<file path="config.mk">
export PLATFORM = asap7
export DESIGN_NAME = palette_ram_mp
export DESIGN_NICKNAME = d
export VERILOG_FILES = /design/src/rtl/palette_ram_mp.sv
export SDC_FILE = /design/constraint.sdc
export NUM_CORES = 1
export LEC_CHECK = 0
export BUFFER_PORTS_ARGS = -buffer_cell BUFx2_ASAP7_75t_R
export CORE_MARGIN = 1.5
export CORE_UTILIZATION = 44
export CORNER = WC
export CTS_BUF_LIST = BUFx16f_ASAP7_75t_R
export DETAILED_ROUTE_END_ITERATION = 16
export SLEW_MARGIN = 15
export SYNTH_ARGS = -nofsm -noshare
export SYNTH_HDL_FRONTEND = slang
export SYNTH_SLANG_ARGS = --single-unit
</file>
<file path="constraint.sdc">
# times in ps, capacitances in fF
create_clock -name clk -period 670 [get_ports clk]
set_clock_uncertainty 20 [all_clocks]
set_input_delay 100.5 -clock clk [delete_from_list [all_inputs] [get_ports clk]]
set_output_delay 100.5 -clock clk [all_outputs]
set_load 0.5 [all_outputs]
</file>
<file path="src/rtl/palette_ram_mp.sv">
// Palette RAM with one CPU read/write port and NUM_RD render read ports.
// Includes backdrop mirroring, write-first forwarding, a grayscale mask and a post-reset clear.
module palette_ram_mp #(
   parameter int unsigned       DATA_W    = 8,
   parameter int unsigned       ADDR_W    = 5,
   parameter int unsigned       NUM_RD    = 2,
   parameter bit                MIRROR_EN = 1'b1,
   parameter bit                OUT_REG   = 1'b0,
   parameter logic [DATA_W-1:0] INIT_VAL  = DATA_W'(8'h0F),
   parameter logic [DATA_W-1:0] GRAY_MASK = DATA_W'(8'h30)
) (
   input  logic                     clk,
   input  logic                     reset,
   input  logic                     grayscale,
   input  logic                     wren,
   input  logic                     rden,
   input  logic [ADDR_W-1:0]        addr,
   input  logic [DATA_W-1:0]        data_in,
   output logic [DATA_W-1:0]        data_out,
   output logic                     data_valid,
   output logic                     busy,
   input  logic [NUM_RD-1:0]        render_rden,
   input  logic [NUM_RD*ADDR_W-1:0] render_addr,
   output logic [NUM_RD*DATA_W-1:0] render_data,
   output logic [NUM_RD-1:0]        render_valid
);

   localparam int unsigned DEPTH = 2**ADDR_W;
   localparam logic [ADDR_W-1:0] LAST = '1;

   if (NUM_RD < 1 || NUM_RD > 4) begin : g_bad_num_rd
      $error("palette_ram_mp: NUM_RD must be in 1..4");
   end

   typedef enum logic {S_CLEAR, S_RUN} state_t;

   state_t              state_q, state_d;
   logic [ADDR_W-1:0]   cnt_q, cnt_d;
   logic                busy_q, busy_d;

   logic [DATA_W-1:0]   mem [DEPTH];

   logic                clear_c, mem_we_c, cpu_rd_c;
   logic [ADDR_W-1:0]   cpu_a_c, mem_wa_c;
   logic [DATA_W-1:0]   mem_wd_c, cpu_rdata_c;
   logic [ADDR_W-1:0]   r_addr_c [NUM_RD];
   logic [DATA_W-1:0]   r_val_c  [NUM_RD];

   logic [DATA_W-1:0]        data1_q, data1_d;
   logic                     dv1_q, dv1_d;
   logic [NUM_RD*DATA_W-1:0] rdata1_q, rdata1_d;
   logic [NUM_RD-1:0]        rv1_q, rv1_d;

   // Backdrop aliasing: entries with a[1:0]==0 in the upper half fold onto the lower half.
   function automatic logic [ADDR_W-1:0] map_addr(input logic [ADDR_W-1:0] a);
      map_addr = a;
      if (MIRROR_EN && (a[1:0] == 2'b00)) map_addr[ADDR_W-1] = 1'b0;
   endfunction

   always_ff @(posedge clk or posedge reset) begin
      if (reset) begin
         state_q <= S_CLEAR;
         cnt_q   <= '0;
         busy_q  <= 1'b1;
      end else begin
         state_q <= state_d;
         cnt_q   <= cnt_d;
         busy_q  <= busy_d;
      end
   end

   always_comb begin
      state_d = state_q;
      cnt_d   = cnt_q;
      case (state_q)
         S_CLEAR: begin
            cnt_d = cnt_q + ADDR_W'(1);
            if (cnt_q == LAST) state_d = S_RUN;
         end
         default: state_d = S_RUN;
      endcase
      busy_d = (state_d == S_CLEAR);
   end

   always_comb begin
      clear_c     = (state_q == S_CLEAR);
      cpu_a_c     = map_addr(addr);
      mem_we_c    = clear_c | wren;
      mem_wa_c    = clear_c ? cnt_q : cpu_a_c;
      mem_wd_c    = clear_c ? INIT_VAL : data_in;
      cpu_rd_c    = ~clear_c & rden;
      cpu_rdata_c = (wren && (mem_wa_c == cpu_a_c)) ? data_in : mem[cpu_a_c];
   end

   // Render lookups: write-first forwarding, then grayscale, forced to zero while clearing.
   always_comb begin
      for (int i = 0; i < int'(NUM_RD); i++) begin
         r_addr_c[i] = map_addr(render_addr[i*ADDR_W +: ADDR_W]);
         r_val_c[i]  = (mem_we_c && (mem_wa_c == r_addr_c[i])) ? mem_wd_c : mem[r_addr_c[i]];
         if (grayscale) r_val_c[i] = r_val_c[i] & GRAY_MASK;
         if (clear_c)   r_val_c[i] = '0;
      end
   end

   always_comb begin
      dv1_d    = cpu_rd_c;
      data1_d  = cpu_rd_c ? cpu_rdata_c : data1_q;
      rv1_d    = render_rden;
      rdata1_d = rdata1_q;
      for (int i = 0; i < int'(NUM_RD); i++) begin
         if (render_rden[i]) rdata1_d[i*DATA_W +: DATA_W] = r_val_c[i];
      end
   end

   always_ff @(posedge clk) begin
      if (mem_we_c) mem[mem_wa_c] <= mem_wd_c;
   end

   always_ff @(posedge clk or posedge reset) begin
      if (reset) begin
         data1_q  <= '0;
         dv1_q    <= 1'b0;
         rdata1_q <= '0;
         rv1_q    <= '0;
      end else begin
         data1_q  <= data1_d;
         dv1_q    <= dv1_d;
         rdata1_q <= rdata1_d;
         rv1_q    <= rv1_d;
      end
   end

   if (OUT_REG) begin : g_oreg
      logic [DATA_W-1:0]        data2_q;
      logic                     dv2_q;
      logic [NUM_RD*DATA_W-1:0] rdata2_q;
      logic [NUM_RD-1:0]        rv2_q;

      always_ff @(posedge clk or posedge reset) begin
         if (reset) begin
            data2_q  <= '0;
            dv2_q    <= 1'b0;
            rdata2_q <= '0;
            rv2_q    <= '0;
         end else begin
            data2_q  <= data1_q;
            dv2_q    <= dv1_q;
            rdata2_q <= rdata1_q;
            rv2_q    <= rv1_q;
         end
      end

      assign data_out     = data2_q;
      assign data_valid   = dv2_q;
      assign render_data  = rdata2_q;
      assign render_valid = rv2_q;
   end else begin : g_noreg
      assign data_out     = data1_q;
      assign data_valid   = dv1_q;
      assign render_data  = rdata1_q;
      assign render_valid = rv1_q;
   end

   assign busy = busy_q;

endmodule

</file>
==> results of run 1 <==
==> critical path, cell delays in order, from the launching register on <==
cell	delay, ps
DFFASRHQNx1	122
BUFx2	61
NOR2x1	20
AO22x1	58
AND3x1	148
BUFx2	92
AND3x1	46
AO21x1	26
==> how the worst max path moves through the flow <==
stage / slack (ps) / start / endpoint / cells after the start
after CTS: 58 / state_q / mem[8][5] / 7
final: 40 / state_q / mem[12][4] / 7
after global placement: 51 / addr[1] / data_out[3] / 8
after floorplan: 128 / state_q / render_data[4] / 9
after global routing: 36 / state_q / mem[8][6] / 7
after detailed placement: 48 / addr[1] / data_out[4] / 8
==> power by group <==
group	total, mW	internal (mW)	switching (mW)
Sequential	0.478	0.443	0.0341
Clock	0.317	0.159	0.157
Combinational	0.278	0.138	0.138
==> area by class of cell <==
class                      instances  area (sq um)
fill                            3416           351
multi-input combinational       1748           172
sequential                       290          87.5
timing repair buffer             160          14.0
inverter                         218          9.71
tap                              236          6.88
clock buffer                      19          6.09
tie                               34          1.49
clock inverter                    14          1.28
==> kinds of logic after synthesis <==
group / share of synthesized area
buf+inv: 0.103
other cells: 0.000151
flops: 0.303
compound gates: 0.316
simple gates: 0.268
xor+xnor: 0.00999
==> placed cells by master, fill, tap and decap left out, drive strengths merged, types with 23 or more instances in the layout <==
cell,instances
AND3,85
OR4,42
DFFASRHQN,34
INV,231
NAND2,409
AND4,23
AO21,291
DFFHQN,256
OA211,315
OA21,153
BUF,179
AND2,119
AOI21,25
TIEHI,34
NOR2,63
OR3,109
==> through the flow <==
stage | hold slack (ps) | utilization | setup WS, ps | cells
after floorplan | 57.3 | - | 128 | 2520
after global placement | 60.3 | 0.448 | 51.3 | 2683
after detailed placement | 59.7 | 0.448 | 48.3 | 2683
after CTS | 5.82 | 0.460 | 57.6 | 2719
after global routing | 8.88 | 0.460 | 36.5 | 2719
final | 13.0 | 0.460 | 39.6 | 2719
==> timing repair <==
item                       4_1_cts  5_1_grt
hold endpoints to repair        12        0
hold buffers                     3        0
setup endpoints to repair        0        0
==> state kept, by name, summed over array words and instances, names as in the netlist <==
signal and count:
mem 256, render_data 16, data_out 8, cnt_q 5, render_valid 2, busy 1, data_valid 1, state_q 1
==> metal layers <==
metal	vias up	track usage
M7	-	0.000814
M6	2	0
M5	2	0.0213
M4	207	0.0370
M3	2192	0.261
M2	13700	0.315
M1	8569	-
==> reports/results.txt, run 1 <==
row count - 94
Starting Density - 0.445
hold path depth - 2
Tcrit/Tclk final - 0.941
CP Max Fanout - 16
number of remaining DRC errors - 0
Hold Crit Class - in2reg
Die Y - 28.6 um
Power Density - 3590 nW/um^2
Max Cap Viol - 0
most common cell in the netlist - NAND2x1
postcts setup bufs - 0
normalized max-slew margin - 0.149
drt pass-1 iters - 4
Hold Startpoint - render_rden[0]
post-place instance area - 291 sq um
synthesized netlist cell count - 2487
H-tree depth - 1
CTS-repair resized insts - 0
worst slew pin tran - 272 ps
WL M2 - 3410 um
CP Class - reg2reg
cells on worst reg2reg path - 7
IO Count - 58
Clock Sinks - 290
synth cell count leaders - NAND2x1, OA211x2, AO21x1
Synth warnings - 1
Port Buffers - 57
Bufs on Longest Clock Path - 3
status - completed
global-route wire length before repair - 13200 um
Reg2Reg Launch Point - state_q
CTS tree - built
M3 WL post-DR - 4410 um
Final setup viols - 0
Top Layer Used - M7
total gr overflow - 0
Critical Path End Type - flip-flop
Most used DFF post-synth - DFFHQNx1
vias per cell - 9.07
Layout Nets - 2501
largest net degree at the start of global routing - 52
Unique masters post-synth - 38
post-route ant nets - 0
TritonCTS buffer count - 19
First DRT Iteration DRCs - 728
antenna cells - 0
Final TNS setup - 0 ps
root buffer cell - BUFx16f
Design Area, Final - 299 sq um
CP Data Required Time - 733 ps
Yosys top cell by area - DFFHQNx1
reg2reg end - mem[12][4]
post-synthesis sequential area ratio - 0.303
fmax - 1.59 GHz
Hold Vio Cnt, Final - 0
Worst Hold End - render_valid[0]
placed wire-length estimate - 6540 um
crit path time final - 630 ps
DIE WIDTH - 28.6 um
vias in the first global route - 20400
Synth Register Bits - 290
Vias - 24700
worst skew pair latency - 105 ps
CP arrival - 693 ps
synthesized area - 289 sq um
Clock transition at path regs - 23 ps
flop-to-flop setup slack - 40 ps
RSZ-0062 raised after global routing - no
ys async rst share - 0.117
top cell type's share of synthesized area - 0.258
Slew Viols, Final - 0
M4 WL post-DR - 1310 um
final WL - 9360 um
Synth Area per Inst - 0.116 sq um
element type at the critical path start - flip-flop
total power - 1.07 mW
gpl congestion - 0.653
share of layout cells above drive strength 1 - 0.341
synthesis-to-layout area growth - 3.39%
top cells by area, synth - DFFHQNx1, OA211x2, NAND2x1
Leak - 3480 nW
Core ar. - 650 sq um
Worst IR Drop VDD - 2.26 mV
drt wl/cell - 3.44 um
die area - 819 sq um
GRT Resource Usage Total - 0.131
Note: power is estimated with default switching activity, not from simulation.
==> run 2, diff against run 1 <==
--- a/config.mk
+++ b/config.mk
@@ -11,6 +11,8 @@
 export CORNER = WC
 export CTS_BUF_LIST = BUFx16f_ASAP7_75t_R
 export DETAILED_ROUTE_END_ITERATION = 16
+export GPL_TIMING_DRIVEN = 0
+export SETUP_SLACK_MARGIN = 20.0
 export SLEW_MARGIN = 15
 export SYNTH_ARGS = -nofsm -noshare
 export SYNTH_HDL_FRONTEND = slang
==> reports/results.txt, run 2 (synthesis results as in run 1) <==
Power Density - 3630 nW/um^2
RSZ-0062 raised after global routing - no
Leak - 3650 nW
hold path depth - 2
status - completed
Slew Viols, Final - 0
Layout Nets - 2629
most common cell after layout, fill and taps aside - NAND2x1
Cells after DPL - 2811
fmax - 1.54 GHz
CP Data Required Time - 721 ps
Clock transition at path regs - 23 ps
worst slew pin tran - 185 ps
Largest Register - mem
Design Area, Final - 309 sq um
fin cells - 2847
drt pass-1 iters - 4
number of remaining DRC errors - 0
Max Cap Viol - 0
Critical Path End Type - flip-flop
Final setup viols - 0
DIE WIDTH - 28.6 um
post-place instance area - 301 sq um
global-route wire length before repair - 17100 um
Die Y - 28.6 um
share of layout cells above drive strength 1 - 0.373
flop-to-flop setup slack - 21 ps
CP Max Fanout - 10
Hold Startpoint - render_rden[0]
worst skew pair latency - 109 ps
IO Count - 58
root buffer cell - BUFx16f
Reg2Reg Launch Point - state_q
Vias - 27700
fin util - 0.476
synthesis-to-layout area growth - 7.06%
reg2reg end - render_data[4]
normalized max-slew margin - 0.422
crit path time final - 649 ps
gpl congestion - 0.765
commonest cells after routing, fill and taps aside - NAND2x1, OA211x2, AO21x1
post-route ant nets - 0
total power - 1.12 mW
Starting Density - 0.445
Port Buffers - 53
Core ar. - 650 sq um
die area - 819 sq um
vias in the first global route - 22400
H-tree depth - 1
CTS tree - built
First DRT Iteration DRCs - 945
Clock Sinks - 290
cells on worst reg2reg path - 9
vias per cell - 9.74
Hold Crit Class - in2reg
final WL - 13200 um
Tcrit/Tclk final - 0.968
Filler cells - 3541
total gr overflow - 0
max FFs per register - 256
drt wl/cell - 4.65 um
worst setup margin - 21.2 ps
row count - 94
TritonCTS buffer count - 19
GRT Resource Usage Total - 0.183
placed wire-length estimate - 9670 um
Worst Hold End - render_valid[0]
CP arrival - 700 ps
element type at the critical path start - flip-flop
dpl ws - -20.6 ps
CP Class - reg2reg
largest net degree at the start of global routing - 24
antenna cells - 0
Worst IR Drop VDD - 2.41 mV
Bufs on Longest Clock Path - 3
Hold Vio Cnt, Final - 0
-- run 2: cell count changes in the layout (fill, tap and decap cells not counted), moves of 2 or more --
cell and delta:
INVx1 +2, BUFx2 +105, BUFx6f -3, BUFx12f +6, BUFx8 -3, BUFx3 +19
BUFx4f +10, BUFx5 -7
-- run 2: per-stage QoR --
stage / TNS, ps / hold WS [ps]
2_1_floorplan: 0 / 57.3
3_3_place_gp: -55.0 / 60.3
3_5_place_dp: -54.9 / 59.6
4_1_cts: 0 / 0.467
5_1_grt: 0 / 5.14
6_report: 0 / 8.38
-- run 2: layout make-up --
type,count,area [sq um],share of cell area
Multi-Input combinational cell,1748,172,0.555
Sequential cell,290,87.5,0.283
Buffer,230,20.1,0.0649
Inverter,218,9.61,0.0311
Tap cell,236,6.88,0.0223
Clock buffer,20,6.42,0.0207
Timing Repair Buffer,58,4.46,0.0144
Tie cell,34,1.49,0.00481
Clock inverter,13,1.17,0.00377
-- run 2: how the worst max path moves through the flow --
stage / from / to / slack [ps] / depth (start not counted)
after floorplan: state_q / render_data[4] / 128 / 9
after global placement: render_addr[6] / render_data[8] / -20 / 10
after detailed placement: render_addr[6] / render_data[8] / -21 / 10
after CTS: state_q / mem[11][3] / 34 / 9
after global routing: state_q / render_data[4] / 27 / 9
final: state_q / render_data[4] / 21 / 9
-- run 2: where the power goes --
part / switching [mW] / leakage [nW] / internal, mW / total, mW
logic: 0.165 / 2650 / 0.149 / 0.316
clock network: 0.159 / 155 / 0.166 / 0.326
registers: 0.0370 / 846 / 0.443 / 0.481
-- run 2: layer usage --
| layer | wire length [um] | global-route usage | part of all wire |
|---|---|---|---|
| M6 | 111 | 0.00699 | 0.0084 |
| M5 | 1050 | 0.0867 | 0.079 |
| M7 | 46 | 0.00495 | 0.0035 |
| M3 | 5570 | 0.332 | 0.42 |
| M4 | 2570 | 0.121 | 0.19 |
| M2 | 3880 | 0.362 | 0.29 |
-- run 2: worst max-delay path: stages (launching register included) --
cell	delay, ps
DFFASRHQNx1	119
BUFx3	59
NAND2x1	45
AO21x1	37
AND4x1	45
AND4x1	106
BUFx3	76
OR3x1	39
AO32x1	39
BUFx3	26
-- run 2: timing repair --
item / 4_1_cts / 5_1_grt
gates resized for setup: 0 / 1
setup buffers: 0 / 0
hold buffers: 3 / 0
hold endpoints to repair: 7 / 0
setup endpoints to repair: 0 / 21
==> run 3, diff against run 2 <==
--- a/config.mk
+++ b/config.mk
@@ -5,13 +5,13 @@
 export SDC_FILE = /design/constraint.sdc
 export NUM_CORES = 1
 export LEC_CHECK = 0
+export ABC_AREA = 1
 export BUFFER_PORTS_ARGS = -buffer_cell BUFx2_ASAP7_75t_R
 export CORE_MARGIN = 1.5
 export CORE_UTILIZATION = 44
 export CORNER = WC
 export CTS_BUF_LIST = BUFx16f_ASAP7_75t_R
 export DETAILED_ROUTE_END_ITERATION = 16
-export GPL_TIMING_DRIVEN = 0
 export SETUP_SLACK_MARGIN = 20.0
 export SLEW_MARGIN = 15
 export SYNTH_ARGS = -nofsm -noshare
==> reports/results.txt, run 3 <==
First DRT Iteration DRCs - 299
gpl congestion - 0.620
RSZ-0062 raised after global routing - no
Starting Density - 0.442
top cells by area, synth - DFFHQNx1, AOI21x1, OAI21x1
WL M2 - 3700 um
Vias - 25800
placed wire-length estimate - 6790 um
area of the multi-input gates - 214 sq um
synthesized netlist cell count - 2832
worst setup margin - 42.4 ps
post-synthesis sequential area ratio - 0.265
Hold Vio Cnt, Final - 0
global-route wire length before repair - 14200 um
CP Max Fanout - 16
cells on worst reg2reg path - 9
Critical Path End Type - flip-flop
element type at the critical path start - flip-flop
drt wl/cell - 3.22 um
TritonCTS buffer count - 20
share of layout cells above drive strength 1 - 0.115
Max Cap Viol - 0
final WL - 9910 um
Hold Crit Class - in2reg
synthesized area - 330 sq um
Yosys top cell by area - DFFHQNx1
Layout Nets - 2844
Largest Register - mem
Most used DFF post-synth - DFFHQNx1
crit path time final - 628 ps
FF/Latch Area - 87.5 sq um
antenna cells - 0
Leak - 3680 nW
drt pass-1 iters - 4
row count - 101
most common cell after layout, fill and taps aside - NOR2x1
Port Buffers - 57
Clock Sinks - 290
Core ar. - 747 sq um
Synth Area per Inst - 0.117 sq um
root buffer cell - BUFx16f
Bufs on Longest Clock Path - 3
CP arrival - 705 ps
CP Data Required Time - 747 ps
Design Area, Final - 343 sq um
Die Y - 30.4 um
CP Class - reg2reg
top cell type's share of synthesized area - 0.226
max FFs per register - 256
Worst IR Drop VDD - 3.42 mV
post-place instance area - 334 sq um
Synth warnings - 1
hold path depth - 2
IO Count - 58
ys async rst share - 0.117
Worst Hold End - render_valid[1]
Synth Register Bits - 290
status - completed
flop-to-flop setup slack - 42 ps
synthesis-to-layout area growth - 3.78%
fmax - 1.59 GHz
Clock transition at path regs - 22 ps
Final setup viols - 0
largest net degree at the start of global routing - 79
number of remaining DRC errors - 0
Filler cells - 3916
Power Density - 3480 nW/um^2
synth cell count leaders - NOR2x1, AOI21x1, NAND2x1
most common cell in the netlist - NOR2x1
M3 WL post-DR - 4770 um
Unique masters post-synth - 35
M4 WL post-DR - 1250 um
post-route ant nets - 0
CP Cell Sequence - BUFx2 > INVx4 > NAND2x1 > NAND2x1 > INVx1 > AND3x1 > NAND2x2 > NOR2x1 > AO21x1
Worst path slowest cell - NAND2x2
worst slew pin tran - 248 ps
CTS tree - built
normalized max-slew margin - 0.225
worst skew pair latency - 107 ps
Reg2Reg Launch Point - state_q
DIE WIDTH - 30.4 um
GRT Resource Usage Total - 0.125
Slowest Stage Delay on Critical Path - 108 ps
vias in the first global route - 22000
H-tree depth - 1
total gr overflow - 0
reg2reg end - mem[14][1]
dpl ws - 41.3 ps
Slew Viols, Final - 0
die area - 924 sq um
commonest cells after routing, fill and taps aside - NOR2x1, AOI21x1, NAND2x1
CP most frequent cell - NAND2x1
vias per cell - 8.36
Tcrit/Tclk final - 0.937
Final TNS setup - 0 ps
Hold Startpoint - render_rden[1]
run 3: changes by cell type after synthesis, moves of 21 or more:
cell,delta
OR4x1,-42
OR2x2,-21
AO21x1,-62
OR3x1,-109
NAND2x2,+31
AOI21x1,+446
AND2x2,-110
AND4x1,-23
OAI21x1,+373
AND3x1,-76
OA211x2,-315
OA21x2,-98
NAND2x1,-25
NOR2x1,+411
run 3: worst max path at each step:
stage | start | end | slack [ps] | cells past startpoint
finish | state_q | mem[14][1] | 42 | 9
global route | state_q | mem[12][0] | 25 | 9
CTS | state_q | mem[5][6] | 41 | 8
detailed placement | state_q | mem[5][6] | 41 | 8
global placement | state_q | mem[5][6] | 42 | 8
floorplan | state_q | mem[27][3] | 159 | 10
run 3: cells by family (layout without fill, tap and decap cells):
logic type             after synthesis  count (layout)  share of synthesized area
AO/OA/AOI/OAI                     1148            1148                      0.383
AND/OR/NAND/NOR                    938             938                      0.261
buffers and inverters              448             411                     0.0882
flip-flops                         290             290                      0.265
XOR/XNOR                             7               7                    0.00340
other                                1              34                   0.000132
run 3: report_power, final:
part / total (mW) / internal, mW / switching, mW / leakage (nW)
Sequential: 0.503 / 0.453 / 0.0495 / 841
Combinational: 0.340 / 0.127 / 0.210 / 2670
Clock: 0.350 / 0.189 / 0.161 / 174
Total: 1.19 / 0.769 / 0.421 / 3680
run 3: metal layers:
metal | vias to the layer above | part of all wire | track usage
M7 | - | 0.00020 | 0.000240
M6 | 2 | 0.00020 | 0
M5 | 4 | 0.019 | 0.0177
M4 | 135 | 0.13 | 0.0291
M3 | 1847 | 0.48 | 0.255
M2 | 14600 | 0.37 | 0.307
M1 | 9175 | - | -
run 3: metrics by stage:
| step | utilization | power [mW] | std cells | hold WS (ps) |
|---|---|---|---|---|
| 2_1_floorplan | - | 0.791 | 2865 | 53.1 |
| 3_3_place_gp | 0.447 | 0.846 | 3041 | 57.5 |
| 3_5_place_dp | 0.447 | 0.850 | 3041 | 58.3 |
| 4_1_cts | 0.458 | 1.19 | 3079 | 1.47 |
| 5_1_grt | 0.459 | 1.22 | 3081 | 3.46 |
| 6_report | 0.459 | 1.19 | 3081 | 9.48 |
run 3: final cells by class:
class / count / area share
Multi-Input combinational cell: 2093 / 0.623
Sequential cell: 290 / 0.255
Timing Repair Buffer: 143 / 0.0396
Inverter: 232 / 0.0316
Clock buffer: 23 / 0.0215
Tap cell: 253 / 0.0215
Tie cell: 34 / 0.00434
Clock inverter: 13 / 0.00293
run 3: timing repair:
item,4_1_cts,5_1_grt
setup buffers,0,0
hold endpoints to repair,2,0
hold buffers,2,0
endpoints found under the setup margin,0,11
resized for setup,0,1
run 3: critical path, delay by kind of cell (launching register included):
kind	cells	cell delay [ps]
DFF	1	93
AOI/OAI and AO/OA	1	41
buffers and inverters	3	134
and+or+nand+nor	5	320
